## src/rtl/mac_tile_sequencer.sv

```systemverilog
// Sequences one N x N tile multiply: streams A/B buffer reads into the MAC and writes C.
// Element e is written (e+1)*(N+2) cycles after start is sampled; start is ignored unless IDLE.
module mac_tile_sequencer #(
    parameter int N  = 4,
    parameter int DW = 8,
    parameter int AW = 4
) (
    input  logic          clk,
    input  logic          rst,
    input  logic          start,
    output logic          busy,
    output logic          done,
    output logic [AW-1:0] a_addr,
    input  logic [DW-1:0] a_rdata,
    output logic [AW-1:0] b_addr,
    input  logic [DW-1:0] b_rdata,
    output logic [DW-1:0] mac_a,
    output logic [DW-1:0] mac_b,
    output logic          mac_enable,
    output logic          reset_acc,
    input  logic [DW-1:0] acc_in,
    output logic          c_we,
    output logic [AW-1:0] c_addr,
    output logic [DW-1:0] c_wdata
);

    localparam int KW = $clog2(N);
    localparam logic [KW-1:0] KMAX = KW'(N - 1);

    typedef enum logic [2:0] {IDLE, CLEAR, RUN, WRITE, DONE} state_t;

    state_t        state_q, state_d;
    logic [KW-1:0] i_q, i_d, j_q, j_d, k_q, k_d;
    logic [KW-1:0] rd_k;
    logic          busy_q, busy_d, done_q, done_d;
    logic          mac_enable_q, mac_enable_d, reset_acc_q, reset_acc_d, c_we_q, c_we_d;
    logic [AW-1:0] a_addr_q, a_addr_d, b_addr_q, b_addr_d, c_addr_q, c_addr_d;

    always_comb begin
        state_d = state_q;
        i_d     = i_q;
        j_d     = j_q;
        k_d     = k_q;
        case (state_q)
            IDLE: begin
                if (start) begin
                    i_d     = '0;
                    j_d     = '0;
                    k_d     = '0;
                    state_d = CLEAR;
                end
            end
            CLEAR: begin
                k_d     = '0;
                state_d = RUN;
            end
            RUN: begin
                if (k_q == KMAX) begin
                    state_d = WRITE;
                end else begin
                    k_d = k_q + 1'b1;
                end
            end
            WRITE: begin
                k_d = '0;
                j_d = j_q + 1'b1;
                if (j_q == KMAX) begin
                    i_d = i_q + 1'b1;
                end
                if (i_q == KMAX && j_q == KMAX) begin
                    state_d = DONE;
                end else begin
                    state_d = CLEAR;
                end
            end
            DONE: begin
                i_d     = '0;
                j_d     = '0;
                k_d     = '0;
                state_d = IDLE;
            end
            default: state_d = IDLE;
        endcase

        // Outputs are registered, so they are derived from the state being entered.
        busy_d       = (state_d == CLEAR) || (state_d == RUN) || (state_d == WRITE);
        done_d       = (state_d == DONE);
        reset_acc_d  = (state_d == CLEAR);
        mac_enable_d = (state_d == RUN);
        c_we_d       = (state_d == WRITE);

        // During RUN the read issued is one ahead of the operand being consumed.
        rd_k = ((state_d == RUN) && (k_d != KMAX)) ? k_d + 1'b1 : k_d;
        if (busy_d) begin
            a_addr_d = AW'({i_d, rd_k});
            b_addr_d = AW'({rd_k, j_d});
            c_addr_d = AW'({i_d, j_d});
        end else begin
            a_addr_d = '0;
            b_addr_d = '0;
            c_addr_d = '0;
        end
    end

    always_ff @(posedge clk or posedge rst) begin
        if (rst) begin
            state_q      <= IDLE;
            i_q          <= '0;
            j_q          <= '0;
            k_q          <= '0;
            busy_q       <= 1'b0;
            done_q       <= 1'b0;
            mac_enable_q <= 1'b0;
            reset_acc_q  <= 1'b0;
            c_we_q       <= 1'b0;
            a_addr_q     <= '0;
            b_addr_q     <= '0;
            c_addr_q     <= '0;
        end else begin
            state_q      <= state_d;
            i_q          <= i_d;
            j_q          <= j_d;
            k_q          <= k_d;
            busy_q       <= busy_d;
            done_q       <= done_d;
            mac_enable_q <= mac_enable_d;
            reset_acc_q  <= reset_acc_d;
            c_we_q       <= c_we_d;
            a_addr_q     <= a_addr_d;
            b_addr_q     <= b_addr_d;
            c_addr_q     <= c_addr_d;
        end
    end

    assign busy       = busy_q;
    assign done       = done_q;
    assign mac_enable = mac_enable_q;
    assign reset_acc  = reset_acc_q;
    assign c_we       = c_we_q;
    assign a_addr     = a_addr_q;
    assign b_addr     = b_addr_q;
    assign c_addr     = c_addr_q;

    // Buffer read data lands in the cycle the operand is needed, so it passes straight through.
    assign mac_a   = mac_enable_q ? a_rdata : '0;
    assign mac_b   = mac_enable_q ? b_rdata : '0;
    assign c_wdata = c_we_q ? acc_in : '0;

endmodule
```

## config.mk

```make
export PLATFORM = asap7
export DESIGN_NAME = mac_tile_sequencer
export DESIGN_NICKNAME = d
export VERILOG_FILES = /design/src/rtl/mac_tile_sequencer.sv
export SDC_FILE = /design/constraint.sdc
export NUM_CORES = 1
export LEC_CHECK = 0
export BUFFER_PORTS_ARGS = -buffer_cell BUFx2_ASAP7_75t_R
export CORE_MARGIN = 1.5
export CORE_UTILIZATION = 35
export CORNER = TC
export DETAILED_ROUTE_END_ITERATION = 7
export PLACE_DENSITY = 0.66
export SETUP_SLACK_MARGIN = 5.0
export SYNTH_ARGS = -nofsm -noshare
export SYNTH_HDL_FRONTEND = slang
export SYNTH_SLANG_ARGS = --single-unit
```

## constraint.sdc

```tcl
# times in ps, capacitances in fF
create_clock -name clk -period 529 [get_ports clk]
set_clock_uncertainty 15 [all_clocks]
set_input_delay 79.35 -clock clk [delete_from_list [all_inputs] [get_ports clk]]
set_output_delay 79.35 -clock clk [all_outputs]
set_load 2 [all_outputs]
```

==> metrics.md, run 1 <==
| Metric | Value |
|---|---|
| Post-CTS repair timing setup buffer count | `0` |
| M2 wire length | `157 um` |
| Hold crit path type | `input pin to asynchronous set/reset pin` |
| Hold slack | `50.76 ps` |
| Vias per Instance | `4.972` |
| Worst Setup End Kind | `primary output` |
| Overflow after GRT | `0` |
| Leakage power | `0.01696 uW` |
| # fillers | `242` |
| Routed vias | `1,258` |
| Die H | `9.756 um` |
| DR WL M4 | `45 um` |
| Number of primary I/O pins | `68` |
| HPWL after detailed placement | `316.3 um` |
| Post-synth top area cell | `DFFASRHQNx1` |
| Antenna-violating nets left | `0` |
| Post-Place Worst Slack | `258.3 ps` |
| Worst endpoint data arrival time | `212 ps` |
| Maximum fanout along the worst path | `15` |
| Number of global-route vias before repair | `1,122` |
| Hold_buf cts | `0` |
| RSZ-0062 raised after global routing | `false` |
| Required @ worst endpoint | `435 ps` |
| FF+latch count, synth | `19` |
| First-pass GRT wire length | `583 um` |
| Seq/Total Area, Yosys | `45.07%` |
| Critical R2R Capture | `c_addr[2]$_DFF_PP0_` |
| # H-tree levels | `1` |
| Final Max Tran Viols | `0` |
| Crit path kind | `register to primary output` |
| Initial drt markers | `38` |
| TritonCTS Buffers | `3` |
| Tot GR Track Use | `4.659%` |
| Routed WL | `365 um` |
| Synthesized cell area | `15.98 um^2` |
| Area of the die | `95.18 um^2` |
| R2R setup slack | `257 ps` |
| DR WL/cell | `1.443 um` |
| Synth unique cells | `20` |
| Avg Inst Size Synth | `0.1268 um^2` |
| Register area | `7.203 um^2` |
| P&R area growth vs syn | `40.69%` |
| Final-report hold violation count | `0` |
| Slew @ Worst Pin | `157.1 ps` |
| Clock Sinks | `19` |
| Routability congestion estimate | `0.4835` |
| Crit Reg-Reg Startpoint | `done$_DFF_PP0_` |
| FP Rows | `24` |
| Resize count post-CTS | `0` |
| Critical Path, Cell by Cell | `INVx1, BUFx2` |
| M3 Routed Length | `139 um` |
| IO buf count | `67` |
| Core Region | `43.39 um^2` |
| Multi-input gate area | `6.940 um^2` |
| Clock Pin Slew Worst Setup and Hold Paths | `36 ps` |
| Max_slew headroom | `50.91%` |
| Layout cell share with drive strength beyond 1 | `53.66%` |
| Final setup viols | `0` |
| CP max stage cell | `DFFASRHQNx1` |
| CTS root buffer | `BUFx2` |
| Die W | `9.756 um` |
| Synthesized instance count | `126` |
| Max_cap viols | `0` |
| Period utilisation layout | `57.90%` |
| Cell area power density | `10,110 nW/um^2` |
| Drt drc | `0` |
| Initial Util | `36.83%` |
| Dpl cells | `249` |
| Clk buf depth | `2` |
| R2R cell count | `4` |
| CP peak stage delay | `107 ps` |
| Setup slack after layout | `222.7 ps` |
| Post-layout util | `51.81%` |
| Outcome | `finished, final reports clean` |
| TNS Setup | `0 ps` |
| Largest net degree at the start of global routing | `20` |
| VDD IR max | `2001 uV` |
| # nets final | `233` |
| Largest cells by area after synthesis | `DFFASRHQNx1 (45%), AND2x2 (14%), INVx1 (5.7%), AO21x1 (5.5%), AND3x1 (4.4%)` |
| Period minus WS final | `306.3 ps` |
| Worst-skew pair later-pin latency | `47 ps` |
| Final cell count without fillers | `253` |
| CTS tree | `built` |
| Worst setup SP type | `register` |
| DRT Pass-1 Iters | `2` |
| Fmax | `3265 MHz` |
| Yosys top cell area share | `45.07%` |
| Yosys warns | `1` |
| Diodes inserted | `0` |
## cell usage in the layout, fill, tap and decap left out, types with 2 or more instances in the layout
cell         count
AND2x2          26
AND3x1           8
AO21x1          10
BUFx2           70
DFFASRHQNx1     19
INVx1           21
NAND2x1          5
NOR2x1           3
OA211x2          2
OA21x2           5
OAI21x1          2
OR2x2            4
OR3x1            5
TIEHIx1         19
## cells in the mapped netlist
library cell  count
XOR2x2            1
NAND2x1           5
OA21x2            5
OR3x1             5
INVx1            21
OR2x2             4
DFFASRHQNx1      19
AO21x1           10
OAI21x1           2
AND2x4            1
BUFx2             8
AND4x1            1
OA211x2           2
NOR2x1            3
BUFx6f            2
AO32x1            1
AND2x2           26
AND3x1            8
OR4x1             1
TIEHIx1           1
## registers in the layout (all words and copies together) (netlist names)
register / cells
mac_enable: 1
busy: 1
c_addr: 3
c_we: 1
k_q: 2
state_q: 2
b_addr: 1
a_addr: 2
i_q: 2
j_q: 2
done: 1
reset_acc: 1
## where the power goes
group	internal, uW	leakage [uW]	switching, uW
sequential	59.3	0.00304	15.1
clock	6.81	0.000307	13.7
combinational	69.2	0.0136	63.2
total	135	0.0170	92.0
## routing by layer
metal / global-route usage [%] / vias to the layer above / part of all wire [%]
M1: - / 525 / -
M2: 11.29 / 617 / 43
M3: 7.401 / 88 / 38
M4: 2.347 / 28 / 12
M5: 1.952 / 0 / 6.3
M6: 0 / 0 / 0
M7: 0 / - / 0
## stage by stage
step / total power, uW / area (um^2)
finish: 227.3 / 22.48
detailed placement: 209.8 / 22.18
global route: 237.7 / 22.48
floorplan: 185.0 / 16.77
CTS: 229.7 / 22.48
global placement: 209.4 / 22.18
## worst max path at each step
stage	start	endpoint	slack, ps	depth (start not counted)
final	done$_DFF_PP0_	done	223	2
after global routing	done$_DFF_PP0_	done	212	2
after detailed placement	done$_DFF_PP0_	c_addr[2]$_DFF_PP0_	258	4
after floorplan	i_q[0]$_DFF_PP0_	a_addr[3]$_DFF_PP0_	284	5
after CTS	done$_DFF_PP0_	done	221	2
after global placement	done$_DFF_PP0_	a_addr[3]$_DFF_PP0_	264	4
## cell type report
type / count / share of cell area, %
tie: 19 / 3.696
clock inverter: 1 / 0.3891
sequential: 19 / 32.04
tap: 48 / 6.226
clock buffer: 3 / 0.9728
multi-input combinational: 75 / 30.87
timing repair buffer: 67 / 21.72
inverter: 21 / 4.086
## worst max-delay path, delay by kind of cell, from the launching register on
family,cells,cell delay (ps)
flip-flops,1,107
buffers and inverters,2,55
## kinds of logic (layout without fill, tap and decap cells)
group                  after synthesis  after routing  share of synthesized area (%)
flip-flops                          19             19                          45.07
XOR/XNOR                             1              1                          1.004
AO/OA/AOI/OAI                       20             20                          12.32
AND/OR/NAND/NOR                     54             54                          30.11
other                                1             19                         0.2737
buffers and inverters               31             92                          11.22
Power figures use the tool's default switching activity.
==> run 2: changes to the inputs <==
--- a/config.mk
+++ b/config.mk
@@ -10,7 +10,7 @@
 export CORE_UTILIZATION = 35
 export CORNER = TC
 export DETAILED_ROUTE_END_ITERATION = 7
-export PLACE_DENSITY = 0.66
+export PLACE_DENSITY = 0.68
 export SETUP_SLACK_MARGIN = 5.0
 export SYNTH_ARGS = -nofsm -noshare
 export SYNTH_HDL_FRONTEND = slang
==> constraint.sdc (replaced) <==
# times in ps, capacitances in fF
create_clock -name clk -period 270 [get_ports clk]
set_clock_uncertainty 15 [all_clocks]
set_input_delay 40.5 -clock clk [delete_from_list [all_inputs] [get_ports clk]]
set_output_delay 40.5 -clock clk [all_outputs]
set_load 2 [all_outputs]
==> run 2 against run 1 <==
  * Die area did not move
  * Via count rose by 3.2%
  * Register-to-register slack got worse by 240 ps
  * Count of clock-buffer cells in the layout rose by 1
  * Power rose by 100%
  * Critical path depth rose by 2
  * Hold slack got worse by 38 ps
  * Setup slack got worse by 210 ps
==> metrics.md, run 2 (synthesis results as in run 1) <==
| Metric | Value |
|---|---|
| Multi-input gate area | `6.940 um^2` |
| Max_cap viols | `0` |
| Final Max Tran Viols | `0` |
| Overflow after GRT | `0` |
| Hold_buf cts | `0` |
| DR WL/cell | `1.378 um` |
| Layout cell share with drive strength beyond 1 | `55.45%` |
| Critical Path, Cell by Cell | `NOR2x1, NAND2x1, AND3x1, OA21x2` |
| # fillers | `246` |
| TNS Setup | `0 ps` |
| Post-layout util | `53.02%` |
| P&R area growth vs syn | `43.97%` |
| Fmax | `3949 MHz` |
| Register area | `7.203 um^2` |
| # H-tree levels | `1` |
| Worst endpoint data arrival time | `268 ps` |
| CP max stage cell | `DFFASRHQNx1` |
| Routability congestion estimate | `0.4862` |
| Clk buf depth | `2` |
| Outcome | `finished, final reports clean` |
| Largest net degree at the start of global routing | `20` |
| FP Rows | `24` |
| CP peak stage delay | `87 ps` |
| Worst Setup End Kind | `register` |
| Worst-skew pair later-pin latency | `45 ps` |
| Tot GR Track Use | `4.558%` |
| Routed vias | `1,298` |
| Slew @ Worst Pin | `154.5 ps` |
| CTS root buffer | `BUFx2` |
| Number of global-route vias before repair | `1,166` |
| Crit path kind | `register to register` |
| Hold slack | `12.28 ps` |
| Area of the die | `95.18 um^2` |
| Vias per Instance | `5.012` |
| First-pass GRT wire length | `573 um` |
| Required @ worst endpoint | `285 ps` |
| Maximum fanout along the worst path | `7` |
| DRT Pass-1 Iters | `2` |
| VDD IR max | `4180 uV` |
| Period utilisation layout | `93.79%` |
| Initial drt markers | `22` |
| IO buf count | `67` |
| Leakage power | `0.01795 uW` |
| CTS tree | `built` |
| Period minus WS final | `253.2 ps` |
| Diodes inserted | `0` |
| Drt drc | `0` |
| Max reg flops | `3` |
| Clock Pin Slew Worst Setup and Hold Paths | `31 ps` |
| Final setup viols | `0` |
| Initial Util | `36.83%` |
| RSZ-0062 raised after global routing | `false` |
| Most frequent cells in the layout | `BUFx2 (71), AND2x2 (26), INVx1 (20)` |
| Antenna-violating nets left | `0` |
| Commonest non-fill, non-tap cell in the layout | `BUFx2` |
| # nets final | `239` |
| Worst setup SP type | `register` |
| Die W | `9.756 um` |
| Routed WL | `357 um` |
| Die H | `9.756 um` |
| TritonCTS Buffers | `3` |
| Cell area power density | `19,770 nW/um^2` |
| Core Region | `43.39 um^2` |
| Clock Sinks | `19` |
| Hold crit path type | `input pin to asynchronous set/reset pin` |
| Final-report hold violation count | `0` |
| HPWL after detailed placement | `317.3 um` |
| Number of primary I/O pins | `68` |
| Max_slew headroom | `51.71%` |
[run 2: critical path, delay by kind of cell (launching register included)]
family           cells  cell delay, ps
flip-flops           1              87
AND/OR/NAND/NOR      3             112
AO/OA/AOI/OAI        1              23
[run 2: path summary, 6_finish.rpt]
| check | slack [ps] | cells past startpoint | startpoint | endpoint |
|---|---|---|---|---|
| setup reg to reg | 17 | 4 | state_q[0]$_DFF_PP0_ | c_addr[1]$_DFF_PP0_ |
| setup / recovery | 17 | 4 | state_q[0]$_DFF_PP0_ | c_addr[1]$_DFF_PP0_ |
| min in group clk | 20 | 4 | start | k_q[0]$_DFF_PP0_ |
| hold reg to reg | 56 | 2 | j_q[1]$_DFF_PP0_ | done$_DFF_PP0_ |
| hold / removal | 12 | 2 | rst | a_addr[1]$_DFF_PP0_ |
| max in group asynchronous | 198 | 2 | rst | b_addr[2]$_DFF_PP0_ |
[run 2: metrics by stage]
step	setup slack, ps	area (um^2)	total power, uW	instances
after CTS	8.661	22.99	458.2	259
after global routing	8.859	23.01	475.3	259
after global placement	24.34	22.70	420.0	255
after detailed placement	21.91	22.70	420.5	255
after floorplan	24.65	16.77	362.4	144
final	16.76	23.01	454.8	259
[run 2: cell type report]
cell class / instances / area share (%)
Clock buffer: 4 / 1.267
Inverter: 21 / 4.056
Timing Repair Buffer: 73 / 23.51
Multi-Input combinational cell: 75 / 30.16
Sequential cell: 19 / 31.31
Tie cell: 19 / 3.612
Tap cell: 48 / 6.084
[run 2: report_power, final]
group          total, uW  switching (uW)  internal (uW)
registers            142            26.0            116
clock network       39.5            24.4           15.2
logic                273             130            143
total                455             180            275
[run 2: per-layer routing]
| metal | vias to the layer above | routed length, um | global-route usage, % |
|---|---|---|---|
| M7 | - | 0 | 0 |
| M6 | 0 | 0 | 0 |
| M5 | 0 | 26 | 2.213 |
| M4 | 30 | 39 | 2.305 |
| M3 | 88 | 135 | 7.273 |
| M2 | 643 | 156 | 10.75 |
| M1 | 537 | - | - |
[run 2: timing repair]
item | 4_1_cts | 5_1_grt
resized for setup | 0 | 1
setup endpoints to repair | 0 | 16
endpoints found under the hold margin | 0 | 0
setup buffers | 0 | 0
==> run 3: changes to the inputs <==
--- a/config.mk
+++ b/config.mk
@@ -6,9 +6,11 @@
 export NUM_CORES = 1
 export LEC_CHECK = 0
 export BUFFER_PORTS_ARGS = -buffer_cell BUFx2_ASAP7_75t_R
-export CORE_MARGIN = 1.5
+export CAP_MARGIN = 20
+export CORE_MARGIN = 1
 export CORE_UTILIZATION = 35
 export CORNER = TC
+export CTS_BUF_LIST = BUFx4_ASAP7_75t_R
 export DETAILED_ROUTE_END_ITERATION = 7
 export PLACE_DENSITY = 0.68
 export SETUP_SLACK_MARGIN = 5.0
==> run 3 against run 2 <==
  * Die area decreased by 19%
  * Setup slack got worse by 0.57 ps
  * Critical path depth decreased by 1
  * Sequential power about the same
  * Routed wire length decreased by 7.0%
  * Clock power increased by 28%
  * Flip-flop and latch count unchanged
  * Critical endpoint is now done
  * Final cell count increased by 0.39%
  * Register-to-register slack improved by 4 ps
  * First-iteration DRC count decreased by 73%
  * Non-clock buffer count increased by 1
  * Largest power group unchanged
==> metrics.md, run 3 (synthesis results as in run 1) <==
| Metric | Value |
|---|---|
| Core Region | `43.39 um^2` |
| Max_slew headroom | `52.72%` |
| Largest net degree at the start of global routing | `20` |
| Clock Pin Slew Worst Setup and Hold Paths | `21 ps` |
| # nets final | `240` |
| Period utilisation layout | `94.00%` |
| CTS root buffer | `BUFx4` |
| Number of global-route vias before repair | `1,128` |
| Final cell count without fillers | `260` |
| Vias per Instance | `4.977` |
| Final-report hold violation count | `0` |
| Area of the die | `76.67 um^2` |
| Fmax | `3940 MHz` |
| Slew @ Worst Pin | `151.3 ps` |
| # H-tree levels | `1` |
| Max_cap viols | `0` |
| Final Max Tran Viols | `0` |
| Outcome | `finished, final reports clean` |
| DR WL/cell | `1.277 um` |
| Hold crit path type | `input pin to asynchronous set/reset pin` |
| TritonCTS Buffers | `3` |
| HPWL after detailed placement | `285.3 um` |
| Worst Setup End Kind | `primary output` |
| Tot GR Track Use | `5.218%` |
| Diodes inserted | `0` |
| Crit path kind | `register to primary output` |
| Drt drc | `0` |
| Maximum fanout along the worst path | `10` |
| Overflow after GRT | `0` |
| Final setup viols | `0` |
| P&R area growth vs syn | `45.25%` |
| Die H | `8.756 um` |
| Number of primary I/O pins | `68` |
| Most frequent cells in the layout | `BUFx2 (67), AND2x2 (26), INVx1 (20)` |
| Clk buf depth | `2` |
| Routed vias | `1,294` |
| Routed WL | `332 um` |
| Dpl cells | `254` |
| IO buf count | `67` |
| Worst endpoint data arrival time | `198 ps` |
| Leakage power | `0.01841 uW` |
| Initial Util | `36.83%` |
| Die W | `8.756 um` |
| Period minus WS final | `253.8 ps` |
| Max reg flops | `3` |
| First-pass GRT wire length | `516 um` |
| CTS tree | `built` |
| FP Rows | `24` |
| Cell area power density | `20,090 nW/um^2` |
| Required @ worst endpoint | `215 ps` |
| Commonest non-fill, non-tap cell in the layout | `BUFx2` |
| RSZ-0062 raised after global routing | `false` |
| Worst setup SP type | `register` |
| TNS Setup | `0 ps` |
| Layout cell share with drive strength beyond 1 | `55.66%` |
| Clock Sinks | `19` |
| Routability congestion estimate | `0.5027` |
| # fillers | `246` |
| Antenna-violating nets left | `0` |
| Hold_buf cts | `0` |
| VDD IR max | `4063 uV` |
| Initial drt markers | `6` |
| Worst-skew pair later-pin latency | `51 ps` |
| DRT Pass-1 Iters | `2` |
[run 3: power breakdown]
part           total [uW]  internal, uW  switching [uW]  leakage, uW
logic                 272           143             129       0.0149
registers             143           117            26.7      0.00304
clock network        50.7          26.7            24.1     0.000477
total                 466           286             180       0.0184
[run 3: final cells by class]
| class | count | area [um^2] | share of cell area, % |
|---|---|---|---|
| clock buffers | 4 | 0.4082 | 1.759 |
| inverters | 21 | 0.9331 | 4.020 |
| multi-input cells | 75 | 6.940 | 29.90 |
| flip-flops and latches | 19 | 7.203 | 31.03 |
| well taps | 48 | 1.400 | 6.030 |
| tie cells | 19 | 0.8311 | 3.580 |
| repair buffers | 74 | 5.497 | 23.68 |
[run 3: worst paths after layout]
kind                       depth (start not counted)  slack [ps]                  end                 start
max                                                3          16                 done        done$_DFF_PP0_
min                                                2           8       busy$_DFF_PP0_                   rst
max reg2reg                                        4          21  a_addr[3]$_DFF_PP0_  state_q[0]$_DFF_PP0_
min reg2reg                                        2          59       done$_DFF_PP0_      j_q[1]$_DFF_PP0_
max in group asynchronous                          2         205  b_addr[2]$_DFF_PP0_                   rst
min in group clk                                   4          18     k_q[0]$_DFF_PP0_                 start
[run 3: critical path, cell delays in order, from the launching register on]
cell         delay (ps)
DFFASRHQNx1          74
BUFx3                35
INVx1                15
BUFx2                23
[run 3: timing repair]
item / CTS / global route
setup buffers: 0 / 2
gates resized for setup: 1 / 0
endpoints found under the setup margin: 5 / 1
[run 3: routing by layer]
layer / vias to the layer above / global-route usage (%) / routed length (um)
M6: 0 / 0 / 0
M2: 624 / 11.60 / 132
M5: 0 / 2.918 / 27
M3: 99 / 8.706 / 125
M1: 539 / - / -
M7: - / 0 / 0
M4: 32 / 2.735 / 45
[run 3: per-stage QoR]
step / worst slack (ps) / power, uW / utilization (%) / instance area [um^2] / hold slack [ps]
after floorplan: 24.65 / 362.4 / - / 16.77 / 42.38
after global placement: 24.20 / 417.8 / 52.12 / 22.61 / 59.58
after detailed placement: 23.05 / 419.2 / 52.12 / 22.61 / 58.20
after CTS: 5.226 / 469.6 / 53.09 / 23.04 / 10.47
after global routing: 10.45 / 486.2 / 53.49 / 23.21 / 10.92
final: 16.19 / 466.3 / 53.49 / 23.21 / 8.139
